$ cat config.mk
export PLATFORM = ihp-sg13g2
export DESIGN_NAME = debug_cmd_rx_flat
export DESIGN_NICKNAME = d
export VERILOG_FILES = /design/src/rtl/debug_cmd_rx_if.sv /design/src/rtl/debug_cmd_rx.sv /design/src/flat_wrapper.sv
export SDC_FILE = /design/constraint.sdc
export NUM_CORES = 1
export LEC_CHECK = 0
export ABC_AREA = 1
export BUFFER_PORTS_ARGS = -buffer_cell sg13g2_buf_2
export CAP_MARGIN = 20
export CORE_MARGIN = 22
export CORE_UTILIZATION = 25
export DETAILED_ROUTE_END_ITERATION = 8
export GPL_ROUTABILITY_DRIVEN = 0
export SYNTH_ARGS = -nofsm -noshare
export SYNTH_HDL_FRONTEND = slang
export SYNTH_SLANG_ARGS = --single-unit
$ cat constraint.sdc
create_clock -name i_clk -period 1.8 [get_ports i_clk]
set_clock_uncertainty 0.05 [all_clocks]
set_input_delay 0.27 -clock i_clk [delete_from_list [all_inputs] [get_ports i_clk]]
set_output_delay 0.27 -clock i_clk [all_outputs]
set_load 0.005 [all_outputs]
$ cat src/rtl/debug_cmd_rx_if.sv
// -----------------------------------------------------------------------------
// debug_cmd_rx_if
// Pop-style handshake between the debug UART RX FIFO and the command receiver.
//   rdata  : byte at the head of the FIFO, meaningful while rready = 1
//   rready : FIFO holds at least one byte
//   rreq   : pop strobe from the receiver; the byte is consumed at the clock
//            edge that ends the strobe cycle
// Modports:
//   master : command receiver side (drives rreq)
//   slave  : FIFO side (drives rdata / rready)
// -----------------------------------------------------------------------------
interface debug_cmd_rx_if;
    logic [7:0] rdata;
    logic       rready;
    logic       rreq;

    modport master (
        input  rdata,
        input  rready,
        output rreq
    );

    modport slave (
        output rdata,
        output rready,
        input  rreq
    );
endinterface

$ cat src/rtl/debug_cmd_rx.sv
// -----------------------------------------------------------------------------
// debug_cmd_rx
// Receive side of the debug UART port. Pops bytes from the RX FIFO, parses
// fixed 4-byte frames (START_BYTE, code, data, code^data), strobes decoded
// commands to user logic and runs a host-kicked watchdog.
//
// Ports:
//   i_clk, i_rst_n  : clock, asynchronous active-low reset
//   rx              : RX FIFO pop interface (master modport)
//   o_cmd_code/data : last valid non-kick command, held between frames
//   o_cmd_valid     : one-cycle strobe for a valid non-kick frame
//   o_wdt_kick      : one-cycle strobe for a valid kick frame
//   o_wdt_expired   : level, watchdog counter has reached zero
//   o_err           : one-cycle error strobe
//   o_err_code      : 1 = checksum error, 2 = byte timeout (held)
//   o_frame_cnt     : valid frames, wrapping
//   o_err_cnt       : errors, saturating at 255
// -----------------------------------------------------------------------------
module debug_cmd_rx #(
    parameter logic [31:0] WDT_TIMEOUT  = 32'h00682EFF,
    parameter logic [15:0] BYTE_TIMEOUT = 16'd50000,
    parameter logic [7:0]  START_BYTE   = 8'h2D,
    parameter logic [7:0]  KICK_CODE    = 8'h65
) (
    input  logic                  i_clk,
    input  logic                  i_rst_n,
    debug_cmd_rx_if.master        rx,
    output logic [7:0]            o_cmd_code,
    output logic [7:0]            o_cmd_data,
    output logic                  o_cmd_valid,
    output logic                  o_wdt_kick,
    output logic                  o_wdt_expired,
    output logic                  o_err,
    output logic [1:0]            o_err_code,
    output logic [7:0]            o_frame_cnt,
    output logic [7:0]            o_err_cnt
);

    typedef enum logic [1:0] {
        ST_IDLE  = 2'd0,
        ST_CODE  = 2'd1,
        ST_DATA  = 2'd2,
        ST_CHECK = 2'd3
    } state_t;

    // Frame checksum: plain XOR of code and data bytes.
    function automatic logic [7:0] frame_checksum(input logic [7:0] code_v,
                                                  input logic [7:0] data_v);
        frame_checksum = code_v ^ data_v;
    endfunction

    state_t      state_r;
    state_t      state_next_s;
    logic [7:0]  code_r;
    logic [7:0]  code_next_s;
    logic [7:0]  data_r;
    logic [7:0]  data_next_s;
    logic [15:0] byte_cnt_r;
    logic [15:0] byte_cnt_next_s;
    logic        rreq_prev_r;
    logic        accept_s;
    logic        good_cmd_s;
    logic        good_kick_s;
    logic        cs_err_s;
    logic        timeout_s;

    logic [31:0] wdt_cnt_r;
    logic        wdt_expired_r;
    logic [7:0]  cmd_code_r;
    logic [7:0]  cmd_data_r;
    logic        cmd_valid_r;
    logic        wdt_kick_r;
    logic        err_r;
    logic [1:0]  err_code_r;
    logic [7:0]  frame_cnt_r;
    logic [7:0]  err_cnt_r;

    // A pop is issued whenever a byte is waiting, but never in two
    // consecutive cycles, so the FIFO has a cycle to present the next head.
    assign accept_s = rx.rready & ~rreq_prev_r;
    assign rx.rreq  = accept_s;

    // Pop history for the one-cycle spacing rule.
    always_ff @(posedge i_clk or negedge i_rst_n) begin
        if (!i_rst_n) begin
            rreq_prev_r <= 1'b0;
        end else begin
            rreq_prev_r <= accept_s;
        end
    end

    // Frame parser next-state logic and inter-byte timeout detection.
    always_comb begin
        state_next_s    = state_r;
        code_next_s     = code_r;
        data_next_s     = data_r;
        byte_cnt_next_s = byte_cnt_r;
        good_cmd_s      = 1'b0;
        good_kick_s     = 1'b0;
        cs_err_s        = 1'b0;
        timeout_s       = 1'b0;

        if (accept_s) begin
            // An accepted byte always beats a timeout reached in the same cycle.
            byte_cnt_next_s = 16'd0;
            case (state_r)
                ST_IDLE: begin
                    if (rx.rdata == START_BYTE) begin
                        state_next_s = ST_CODE;
                    end else begin
                        state_next_s = ST_IDLE;
                    end
                end
                ST_CODE: begin
                    code_next_s  = rx.rdata;
                    state_next_s = ST_DATA;
                end
                ST_DATA: begin
                    data_next_s  = rx.rdata;
                    state_next_s = ST_CHECK;
                end
                ST_CHECK: begin
                    if (rx.rdata == frame_checksum(code_r, data_r)) begin
                        if (code_r == KICK_CODE) begin
                            good_kick_s = 1'b1;
                        end else begin
                            good_cmd_s = 1'b1;
                        end
                    end else begin
                        cs_err_s = 1'b1;
                    end
                    state_next_s = ST_IDLE;
                end
                default: begin
                    state_next_s = ST_IDLE;
                end
            endcase
        end else if (state_r == ST_IDLE) begin
            byte_cnt_next_s = 16'd0;
        end else if (byte_cnt_r == BYTE_TIMEOUT) begin
            timeout_s       = 1'b1;
            state_next_s    = ST_IDLE;
            byte_cnt_next_s = 16'd0;
        end else begin
            byte_cnt_next_s = byte_cnt_r + 16'd1;
        end
    end

    // Parser state, captured frame bytes and inter-byte idle counter.
    always_ff @(posedge i_clk or negedge i_rst_n) begin
        if (!i_rst_n) begin
            state_r    <= ST_IDLE;
            code_r     <= 8'h00;
            data_r     <= 8'h00;
            byte_cnt_r <= 16'd0;
        end else begin
            state_r    <= state_next_s;
            code_r     <= code_next_s;
            data_r     <= data_next_s;
            byte_cnt_r <= byte_cnt_next_s;
        end
    end

    // Result strobes, held command/error values and frame/error counters.
    always_ff @(posedge i_clk or negedge i_rst_n) begin
        if (!i_rst_n) begin
            cmd_valid_r <= 1'b0;
            wdt_kick_r  <= 1'b0;
            err_r       <= 1'b0;
            cmd_code_r  <= 8'h00;
            cmd_data_r  <= 8'h00;
            err_code_r  <= 2'd0;
            frame_cnt_r <= 8'd0;
            err_cnt_r   <= 8'd0;
        end else begin
            cmd_valid_r <= good_cmd_s;
            wdt_kick_r  <= good_kick_s;
            err_r       <= cs_err_s | timeout_s;
            if (good_cmd_s) begin
                cmd_code_r <= code_r;
                cmd_data_r <= data_r;
            end
            if (cs_err_s) begin
                err_code_r <= 2'd1;
            end else if (timeout_s) begin
                err_code_r <= 2'd2;
            end
            if (good_cmd_s || good_kick_s) begin
                frame_cnt_r <= frame_cnt_r + 8'd1;
            end
            if ((cs_err_s || timeout_s) && (err_cnt_r != 8'hFF)) begin
                err_cnt_r <= err_cnt_r + 8'd1;
            end
        end
    end

    // Watchdog: counts down to zero and holds; a kick reloads it and takes
    // priority over reaching zero in the same cycle.
    always_ff @(posedge i_clk or negedge i_rst_n) begin
        if (!i_rst_n) begin
            wdt_cnt_r     <= WDT_TIMEOUT;
            wdt_expired_r <= 1'b0;
        end else if (good_kick_s) begin
            wdt_cnt_r     <= WDT_TIMEOUT;
            wdt_expired_r <= 1'b0;
        end else if (wdt_cnt_r != 32'd0) begin
            wdt_cnt_r     <= wdt_cnt_r - 32'd1;
            wdt_expired_r <= (wdt_cnt_r == 32'd1);
        end else begin
            wdt_expired_r <= 1'b1;
        end
    end

    assign o_cmd_code    = cmd_code_r;
    assign o_cmd_data    = cmd_data_r;
    assign o_cmd_valid   = cmd_valid_r;
    assign o_wdt_kick    = wdt_kick_r;
    assign o_wdt_expired = wdt_expired_r;
    assign o_err         = err_r;
    assign o_err_code    = err_code_r;
    assign o_frame_cnt   = frame_cnt_r;
    assign o_err_cnt     = err_cnt_r;

endmodule
$ cat src/flat_wrapper.sv
// flat-port wrapper written by rule: the top's interface ports become plain ports
module debug_cmd_rx_flat 
#(
    parameter logic [31:0] WDT_TIMEOUT  = 32'h00682EFF,
    parameter logic [15:0] BYTE_TIMEOUT = 16'd50000,
    parameter logic [7:0]  START_BYTE   = 8'h2D,
    parameter logic [7:0]  KICK_CODE    = 8'h65
)
  (i_clk, i_rst_n, o_cmd_code, o_cmd_data, o_cmd_valid, o_wdt_kick, o_wdt_expired, o_err, o_err_code, o_frame_cnt, o_err_cnt, rx_rdata, rx_rready, rx_rreq);
  debug_cmd_rx_if rx_i ();
  input  logic i_clk;
  input  logic i_rst_n;
  output logic [7:0] o_cmd_code;
  output logic [7:0] o_cmd_data;
  output logic o_cmd_valid;
  output logic o_wdt_kick;
  output logic o_wdt_expired;
  output logic o_err;
  output logic [1:0] o_err_code;
  output logic [7:0] o_frame_cnt;
  output logic [7:0] o_err_cnt;
  input wire logic [$bits(rx_i.rdata)-1:0] rx_rdata;
  input wire logic [$bits(rx_i.rready)-1:0] rx_rready;
  output wire logic [$bits(rx_i.rreq)-1:0] rx_rreq;
  assign rx_i.rdata = rx_rdata;
  assign rx_i.rready = rx_rready;
  assign rx_rreq = rx_i.rreq;
  debug_cmd_rx #(.WDT_TIMEOUT(WDT_TIMEOUT), .BYTE_TIMEOUT(BYTE_TIMEOUT), .START_BYTE(START_BYTE), .KICK_CODE(KICK_CODE)) u_core (.i_clk(i_clk), .i_rst_n(i_rst_n), .rx(rx_i), .o_cmd_code(o_cmd_code), .o_cmd_data(o_cmd_data), .o_cmd_valid(o_cmd_valid), .o_wdt_kick(o_wdt_kick), .o_wdt_expired(o_wdt_expired), .o_err(o_err), .o_err_code(o_err_code), .o_frame_cnt(o_frame_cnt), .o_err_cnt(o_err_cnt));
endmodule
==> metrics, run 1 <==
outcome finished with violations; failing checks fanout limit; CP Launch Type flip-flop; peak supply drop 8.24 mV; TritonCTS clock tree built; unique cell type count in the Yosys netlist 30; GRT Overall Usage 3.93%; TNS Setup 0 ps; final core utilization 30.1%; post-route insts no fill 640; vias per std cell 5.65; post-synth net total 533; Fmax achieved 626 MHz; Post-Place Cells 609; top cells by area, synth dfrbpq_1 (58%), nand2_1 (6.9%), xnor2_1 (5.8%); worst rel slew slack 89.9%; antenna violations before repair 0; WP data arrival 1720 ps; Leakage 1580 nW; RSZ-0062 raised after global routing false; Cell Rows 49; drt first-iter violations 119; DR vias 3617; share of the synthesized area in the top cell type 58.3%; drt pass-1 iters 4; post-route ant nets 0; final slew viol count 0; die width 232 um; fin crit period 1600 ps; Max-Cap Viols 0; max-fanout violation count 1; global-route wire length before repair 24.5 mm; Tap Cells 0; drt drc 0; fin area 10400 um^2; synthesized flop and latch total 105; WS Path Type flip-flop to flip-flop; Post-Synthesis Cells 522; largest net degree at the start of global routing 17; period utilization 88.8%; crit path max fanout 4; endpoints failing hold 0; H-tree Lvls 4; Worst setup EP type flip-flop; Clock Pin Slew Worst Setup and Hold Paths 30 ps; Initial Utilization 25.4%; Placement Cell Area 9600 um^2; vias in the first global route 3809; core area 34800 um^2; final setup violation count 0; Syn-to-layout area delta 18.5%; Max Root-Sink Buffers 2; Post-synth top flop dfrbpq_1; Yosys top cell by area dfrbpq_1; hold_buf cts 0; Synth Area per Inst 16.9 um^2; Worst-Skew Late Latency 290 ps; CP required 1930 ps; hpwl dp 12.2 mm; register area share after synthesis 58.3%; Root Buffer buf_8; Cell Pwr Density 625 nW/um^2; synthesized area 8820 um^2; Die Y 232 um; io pins 50; TritonCTS Buffers 17; HP Class input port to flip-flop; GRT Residual Overflow 0; die footprint 53700 um^2; Sink Count 105; nets 646; port bufs 49; Slew @ Worst Pin 252 ps; Syn. warnings 1; WL final 15.4 mm; share of cells above drive strength 1 14.8%; Antenna diodes 0; Avg WL per Cell 24.1 um; final-layout fill cell count 2294
==> flip-flops by register name, summed over array words and instances, names as in the netlist <==
name                  cells
u_core.o_cmd_valid        1
u_core.o_frame_cnt        8
u_core.data_r             8
u_core.o_err_cnt          8
u_core.o_err_code         2
u_core.wdt_cnt_r         32
u_core.code_r             8
u_core.o_wdt_kick         1
u_core.o_cmd_data         8
u_core.rreq_prev_r        1
u_core.o_cmd_code         8
u_core.state_r            2
u_core.o_err              1
u_core.byte_cnt_r        16
u_core.o_wdt_expired      1
==> cells in the mapped netlist (8+ instances only) <==
cell and count:
dfrbpq_1 105, nor3_1 30, nor2_1 43, nor4_1 9
xor2_1 9, nand3_1 12, a21oi_1 23, xnor2_1 35
nand2_1 84, nand4_1 8, o21ai_1 46, inv_1 63
buf_1 8
==> layout make-up <==
type | instances | area (um^2) | area share [%]
clock buffers | 17 | 749 | 7.17
repair buffers | 105 | 925 | 8.86
inverters | 67 | 376 | 3.59
flip-flops and latches | 105 | 5140 | 49.2
clock inverters | 7 | 38.1 | 0.365
multi-input cells | 339 | 3220 | 30.8
==> final timing paths <==
path,from,end,slack [ps],depth (start not counted)
setup / recovery,u_core.byte_cnt_r[0],u_core.byte_cnt_r[15],200,10
hold / removal,rx_rdata[3],u_core.code_r[3],130,3
setup reg to reg,u_core.byte_cnt_r[0],u_core.byte_cnt_r[15],200,10
hold reg to reg,u_core.byte_cnt_r[0],u_core.byte_cnt_r[0],240,1
max in group asynchronous,i_rst_n,u_core.wdt_cnt_r[26],980,4
min in group asynchronous,i_rst_n,u_core.o_err_cnt[6],340,2
==> report_power, final <==
| part | switching [mW] | internal, mW | total (mW) |
|---|---|---|---|
| logic | 0.392 | 0.341 | 0.734 |
| registers | 0.173 | 3.61 | 3.79 |
| clock network | 0.671 | 1.34 | 2.01 |
| total | 1.24 | 5.29 | 6.53 |
==> cells by family (layout without fill, tap and decap cells) <==
logic type,after synthesis,after routing,share of synthesized area (%)
AO/OA/AOI/OAI,72,72,7.51
AND/OR/NAND/NOR,222,222,21.4
buffers and inverters,78,196,5.29
flip-flops,105,105,58.3
XOR/XNOR,44,44,7.24
multiplexers,1,1,0.206
==> layer usage <==
layer   part of all wire [%]  track usage (%)  vias up  routed length [um]
Metal1                     -                -     2016                   -
Metal2                    55             9.36     1575                8430
Metal3                    44             6.63       26                6840
Metal4                  0.77                0        0                 118
Metal5                     0                0        -                   0
==> cells in the final DEF, fill, tap and decap left out, types with 8 or more instances in the layout <==
master      n
xor2_1      9
nor4_1      9
nand3_1    12
inv_1      70
nor2_1     43
nand2_1    84
buf_1      45
nand4_1     8
dfrbpq_1  105
a21oi_1    23
o21ai_1    46
xnor2_1    35
buf_2      55
buf_16     16
nor3_1     29
==> stage by stage <==
step	setup slack [ps]	hold WS, ps	power [mW]
finish	201	126	6.53
global route	28.5	117	6.79
CTS	124	114	6.59
detailed placement	156	224	4.56
global placement	140	221	4.54
floorplan	279	209	4.27
==> repair_timing <==
item                       4_1_cts  5_1_grt
setup endpoints to repair        0        2
setup buffers                    0        7
resized for setup                0        1
==> worst max-delay path, cell delays in order, from the launching register on <==
cell      delay (ps)
dfrbpq_1         200
nand2_1          100
nor3_2           140
nand4_1          220
nor3_2           170
nand3_1          190
nor3_2           150
buf_1            110
nand3_1           70
nand2_1           40
nor2b_1           30
No activity file was read; power rests on OpenSTA's default activity.
==> run 2, diff against run 1 <==
- ABC_AREA: 1 -> 0
- PLACE_DENSITY: not set -> 0.4
==> run 2 against run 1 <==
  * The flow still finishes with violations (fanout limit)
  * Sequential power is 2% lower
  * Sequential share of layout area stayed put
  * Core utilization is 0.23 points lower
  * Synthesized cell count is 13% lower
  * Via count is 6.9% lower
  * Non-clock buffer count is 9 lower
  * First-iteration DRC count is 5.9% lower
  * Register-to-register slack hardly changed
  * Clock power hardly changed
  * Critical endpoint is now u_core.o_frame_cnt[7]
  * Largest cell class unchanged
==> metrics, run 2 <==
Placement Cell Area 9650 um^2; Metal4 Usage GRT 0%; failing checks fanout limit; Cell Rows 49; final setup violation count 0; HP Class input port to flip-flop; Largest register FFs 32; top flop regs u_core.wdt_cnt_r (32), u_core.byte_cnt_r (16); vias per std cell 6.10; antenna violations before repair 0; drt first-iter violations 112; global-route wire length before repair 25.2 mm; post-CTS sizing 0; Biggest register u_core.wdt_cnt_r; max incr delay on CP 260 ps; register area share after synthesis 57.5%; Cell Pwr Density 612 nW/um^2; worst rel slew slack 88.7%; worst setup path endpoint u_core.o_frame_cnt[7]; commonest non-fill, non-tap cell in the layout dfrbpq_1; WL final 15.7 mm; Synth Area per Inst 19.8 um^2; io pins 50; die width 233 um; unique cell type count in the Yosys netlist 35; Syn-to-layout area delta 16.7%; largest net degree at the start of global routing 17; vias in the first global route 3820; Sink Count 105; endpoints failing hold 0; crit path launch u_core.data_r[4]; worst reg2reg path startpoint u_core.data_r[4]; Post-Synthesis Cells 452; Slew @ Worst Pin 284 ps; Worst setup EP type flip-flop; delay-heaviest family, CP simple AND/OR/NAND/NOR gates; Reg-to-Reg End u_core.o_frame_cnt[7]; Metal3 usage 6.78%; Max Root-Sink Buffers 2; GRT Residual Overflow 0; core area 35000 um^2; CP Launch Type flip-flop; Synth top cells by count dfrbpq_1 (105), nor2_1 (50), xnor2_1 (38); Levels on crit path 7; most frequent cell after synthesis dfrbpq_1; post-route ant nets 0; max-fanout violation count 1; die footprint 54400 um^2; post-route insts no fill 552; WS Path Type flip-flop to flip-flop; TNS Setup 0 ps; drt drc 0; synthesized area 8950 um^2; peak supply drop 4.77 mV; Metal2 GRT Util 9.83%; fin area 10400 um^2; Max-Cap Viols 0; hold_buf cts 0; Worst Path Buf+Inv 1; nets 558; Yosys top cell by area dfrbpq_1; crit-path cells xnor2_1 -> xnor2_1 -> nor4_2 -> nand3_1 -> buf_2 -> nor4_1 -> xor2_1; final slew viol count 0; Antenna diodes 0; Tap Cells 0; TritonCTS clock tree built; Leakage 1600 nW; crit path max fanout 7; Die Y 233 um; Fin Hold WS 121 ps; fin crit period 1600 ps; outcome finished with violations; Critical-path top delay cell nor4_2; Reg2Reg Setup Slack 200 ps; CP required 1920 ps; TritonCTS Buffers 17; Avg WL per Cell 28.4 um; synthesized flop and latch total 105; Root Buffer buf_8; setup bufs post-CTS 0; Clock Pin Slew Worst Setup and Hold Paths 30 ps; Post-synth top flop dfrbpq_1; drt pass-1 iters 4; Post-Place Cells 528; RSZ-0062 raised after global routing false; Fmax achieved 627 MHz; Initial Utilization 25.6%; share of cells above drive strength 1 15.9%; Worst-Skew Late Latency 310 ps; GRT Overall Usage 4.07%; worst reg2reg path depth 7; share of the synthesized area in the top cell type 57.5%; H-tree Lvls 4; WP data arrival 1720 ps; top cells by area, synth dfrbpq_1 (57%), mux2_1 (6.3%), xnor2_1 (6.2%); Syn. warnings 1; Top Usage Layer GRT Metal2; DR vias 3368; most frequent cells in the layout dfrbpq_1 (105), buf_2 (53), nor2_1 (50); period utilization 88.6%; hpwl dp 11.9 mm; port bufs 49; most frequent CP cell xnor2_1; post-synth net total 463; final core utilization 29.8%
## run 2: cell count changes after synthesis, moves of 5 or more
cell | previous run | this run
nand2_1 | 84 | 27
inv_1 | 63 | 18
o21ai_1 | 46 | 14
mux2_1 | 1 | 31
xor2_1 | 9 | 25
nor3_1 | 30 | 15
a21oi_1 | 23 | 13
nand4_1 | 8 | 16
nor2_1 | 43 | 50
nand2_2 | 5 | 0
## run 2: stage by stage
| stage | setup WS (ps) | total power, mW |
|---|---|---|
| 5_1_grt | 54.2 | 6.66 |
| 3_3_place_gp | 101 | 4.40 |
| 2_1_floorplan | 372 | 4.12 |
| 6_report | 205 | 6.39 |
| 3_5_place_dp | 41.7 | 4.40 |
| 4_1_cts | 186 | 6.47 |
## run 2: how the worst min path moves through the flow
stage / from / end / slack (ps) / cells past startpoint
final: rx_rdata[1] / u_core.code_r[1] / 120 / 3
after global routing: rx_rdata[4] / u_core.code_r[4] / 90 / 2
after CTS: rx_rdata[1] / u_core.code_r[1] / 110 / 3
after detailed placement: u_core.o_frame_cnt[7] / u_core.o_frame_cnt[7] / 230 / 1
after global placement: u_core.wdt_cnt_r[31] / u_core.wdt_cnt_r[31] / 220 / 2
after floorplan: u_core.wdt_cnt_r[31] / u_core.wdt_cnt_r[31] / 200 / 2
## run 2: tightest hold or removal path, delay by kind of cell
kind	cells	cell delay, ps
buffers and inverters	1	90
AO/OA/AOI/OAI	1	40
AND/OR/NAND/NOR	1	40
## run 2: final cells by class
cell class	count	area, um^2
clock buffer	17	749
sequential	105	5140
inverter	19	109
multi-input combinational	308	3510
clock inverter	7	38.1
timing repair buffer	96	904
fill	2314	24600
## run 2: report_power, final
group          switching (mW)  internal (mW)  total (mW)
combinational           0.298          0.341       0.639
sequential              0.222           3.49        3.71
clock                   0.694           1.34        2.04
total                    1.21           5.17        6.39
## run 2: cells by family after synthesis
kind of cell | after synthesis | synth area share [%]
and+or+nand+nor | 177 | 18.3
DFF | 105 | 57.5
xor gates and xnor gates | 63 | 10.2
buffers and inverters | 39 | 3.51
AOI/OAI and AO/OA | 37 | 4.24
muxes | 31 | 6.28
## run 2: metal layers
metal / vias to the layer above / wire length [um] / share of wire [%]
Metal1: 1813 / - / -
Metal2: 1538 / 8290 / 53
Metal3: 17 / 7310 / 47
Metal4: 0 / 49 / 0.31
Metal5: - / 0 / 0
==> run 3, diff against run 2 <==
- CELL_PAD_IN_SITES_DETAIL_PLACEMENT: not set -> 1
- CELL_PAD_IN_SITES_GLOBAL_PLACEMENT: not set -> 1
- PLACE_DENSITY: 0.4 -> 0.48
- clock period: 1.8 -> 1.3 ns (I/O delays scaled with it)
==> run 3 against run 2 <==
  * The flow finishes with violations (fanout limit, setup timing)
  * Power up 44%
  * Worst hold slack improved by 12 ps
  * Clock power is 44% higher
  * Register-to-register slack got worse by 330 ps
  * Setup slack got worse by 330 ps
  * Critical endpoint is now u_core.o_err_cnt[6]
  * Largest cell class unchanged
  * Largest power group unchanged
  * Highest routed layer unchanged
==> metrics, run 3 (synthesized netlist as in run 2, its figures left out) <==
drt first-iter violations 87; worst setup path endpoint u_core.o_err_cnt[6]; failing checks fanout limit, setup timing; Sink Count 105; crit path launch u_core.data_r[7]; Detail Route Metal3 WL 7.87 mm; CP Launch Type flip-flop; final setup violation count 64; WS Path Type flip-flop to flip-flop; vias per std cell 5.59; peak supply drop 13.3 mV; Avg WL per Cell 26.2 um; Max Root-Sink Buffers 2; drt drc 0; Reg2Reg Setup Slack -120 ps; commonest non-fill, non-tap cell in the layout buf_1; post-route ant nets 0; Tap Cells 0; Setup WS post-layout -122 ps; global-route wire length before repair 28.6 mm; Cell Rows 49; core area 35000 um^2; top flop regs u_core.wdt_cnt_r (32), u_core.byte_cnt_r (16); TritonCTS Buffers 17; HP Class input port to flip-flop; Biggest register u_core.wdt_cnt_r; crit path max fanout 4; Post-Place Cells 628; die footprint 54400 um^2; outcome finished with violations; die width 233 um; DP Worst Slack -220 ps; fin crit period 1420 ps; post-route insts no fill 678; final slew viol count 0; RSZ-0062 raised after global routing true; Leakage 1470 nW; DR vias 3791; Worst setup EP type flip-flop; Syn-to-layout area delta 32.7%; hold_buf cts 0; port bufs 49; worst reg2reg path startpoint u_core.data_r[7]; GRT Residual Overflow 0; worst rel slew slack 86.9%; Antenna diodes 0; period utilization 109%; io pins 50; WL final 17.8 mm; CP required 1430 ps; largest net degree at the start of global routing 17; H-tree Lvls 4; most frequent cells in the layout buf_1 (137), dfrbpq_1 (102), buf_2 (61); max-fanout violation count 1; Clock Pin Slew Worst Setup and Hold Paths 30 ps; Die Y 233 um; fin area 11900 um^2; TritonCTS clock tree built; Worst-Skew Late Latency 300 ps; hpwl dp 13.5 mm; Root Buffer buf_8; antenna violations before repair 0; share of cells above drive strength 1 23.2%; TNS Setup -4690 ps; WL Metal2 9.88 mm; Max-Cap Viols 0; endpoints failing hold 0; Slew @ Worst Pin 329 ps; wire length on Metal4 29 um; Fmax achieved 703 MHz; GRT Overall Usage 4.56%; Initial Utilization 25.6%; Reg-to-Reg End u_core.o_err_cnt[6]; Largest register FFs 32; worst reg2reg path depth 8; Cell Pwr Density 776 nW/um^2; Placement Cell Area 10500 um^2; drt pass-1 iters 4; WP data arrival 1550 ps; vias in the first global route 4357; nets 676
[run 3: changes by cell type in the layout (fill, tap and decap cells not counted), moves of 4 or more]
cell	delta
nor3_2	+6
nor2_1	-20
buf_8	+7
a21oi_2	+7
buf_2	+8
nor3_1	-6
nor2_2	+20
a21oi_1	-7
buf_16	+4
buf_1	+100
buf_4	+7
[run 3: per-layer routing]
layer	up-vias	GRT usage (%)	share of wire (%)
Metal1	2074	-	-
Metal2	1709	11.1	56
Metal3	8	7.50	44
Metal4	0	0	0.16
Metal5	-	0	0
[run 3: power breakdown]
| part | switching [mW] | total [mW] | internal, mW |
|---|---|---|---|
| Clock | 1.00 | 2.93 | 1.93 |
| Combinational | 0.591 | 1.23 | 0.637 |
| Sequential | 0.226 | 5.07 | 4.84 |
| Total | 1.82 | 9.22 | 7.41 |
[run 3: what timing repair did]
| item | 4_1_cts | 5_1_grt |
|---|---|---|
| setup buffers | 11 | 11 |
| endpoints found under the setup margin | 65 | 76 |
| resized for setup | 12 | 48 |
| pin swaps | 19 | 35 |
[run 3: critical path, cell delays in order (launching register included)]
cell	delay [ps]
dfrbpq_1	180
xnor2_1	100
xnor2_1	120
nor4_2	140
buf_2	130
buf_1	90
a21oi_1	110
o21ai_1	190
mux2_1	190
[run 3: final cells by class]
class	instances	area, um^2
repair buffers	214	2090
multi-input cells	308	3690
clock inverters	7	38.1
inverters	19	111
fillers	2439	23100
clock buffers	25	807
flip-flops and latches	105	5150
[run 3: through the flow]
stage          util, %  power [mW]  hold slack, ps
6_report          33.9        9.22             133
5_1_grt           33.9        9.61             111
4_1_cts           32.8        9.29             105
3_5_place_dp      30.0        6.29             219
3_3_place_gp      30.0        6.26             230
2_1_floorplan        -        5.71             204
[run 3: worst min-delay path by stage]
stage                          startpoint               endpoint  slack [ps]  cells after the start
finish                        rx_rdata[1]       u_core.code_r[1]         130                      4
global route                  rx_rdata[1]       u_core.code_r[1]         110                      4
CTS                           rx_rdata[1]       u_core.code_r[1]         100                      4
detailed placement  u_core.o_frame_cnt[7]  u_core.o_frame_cnt[7]         220                      1
global placement     u_core.o_err_code[1]   u_core.o_err_code[1]         230                      2
floorplan            u_core.wdt_cnt_r[31]   u_core.wdt_cnt_r[31]         200                      2
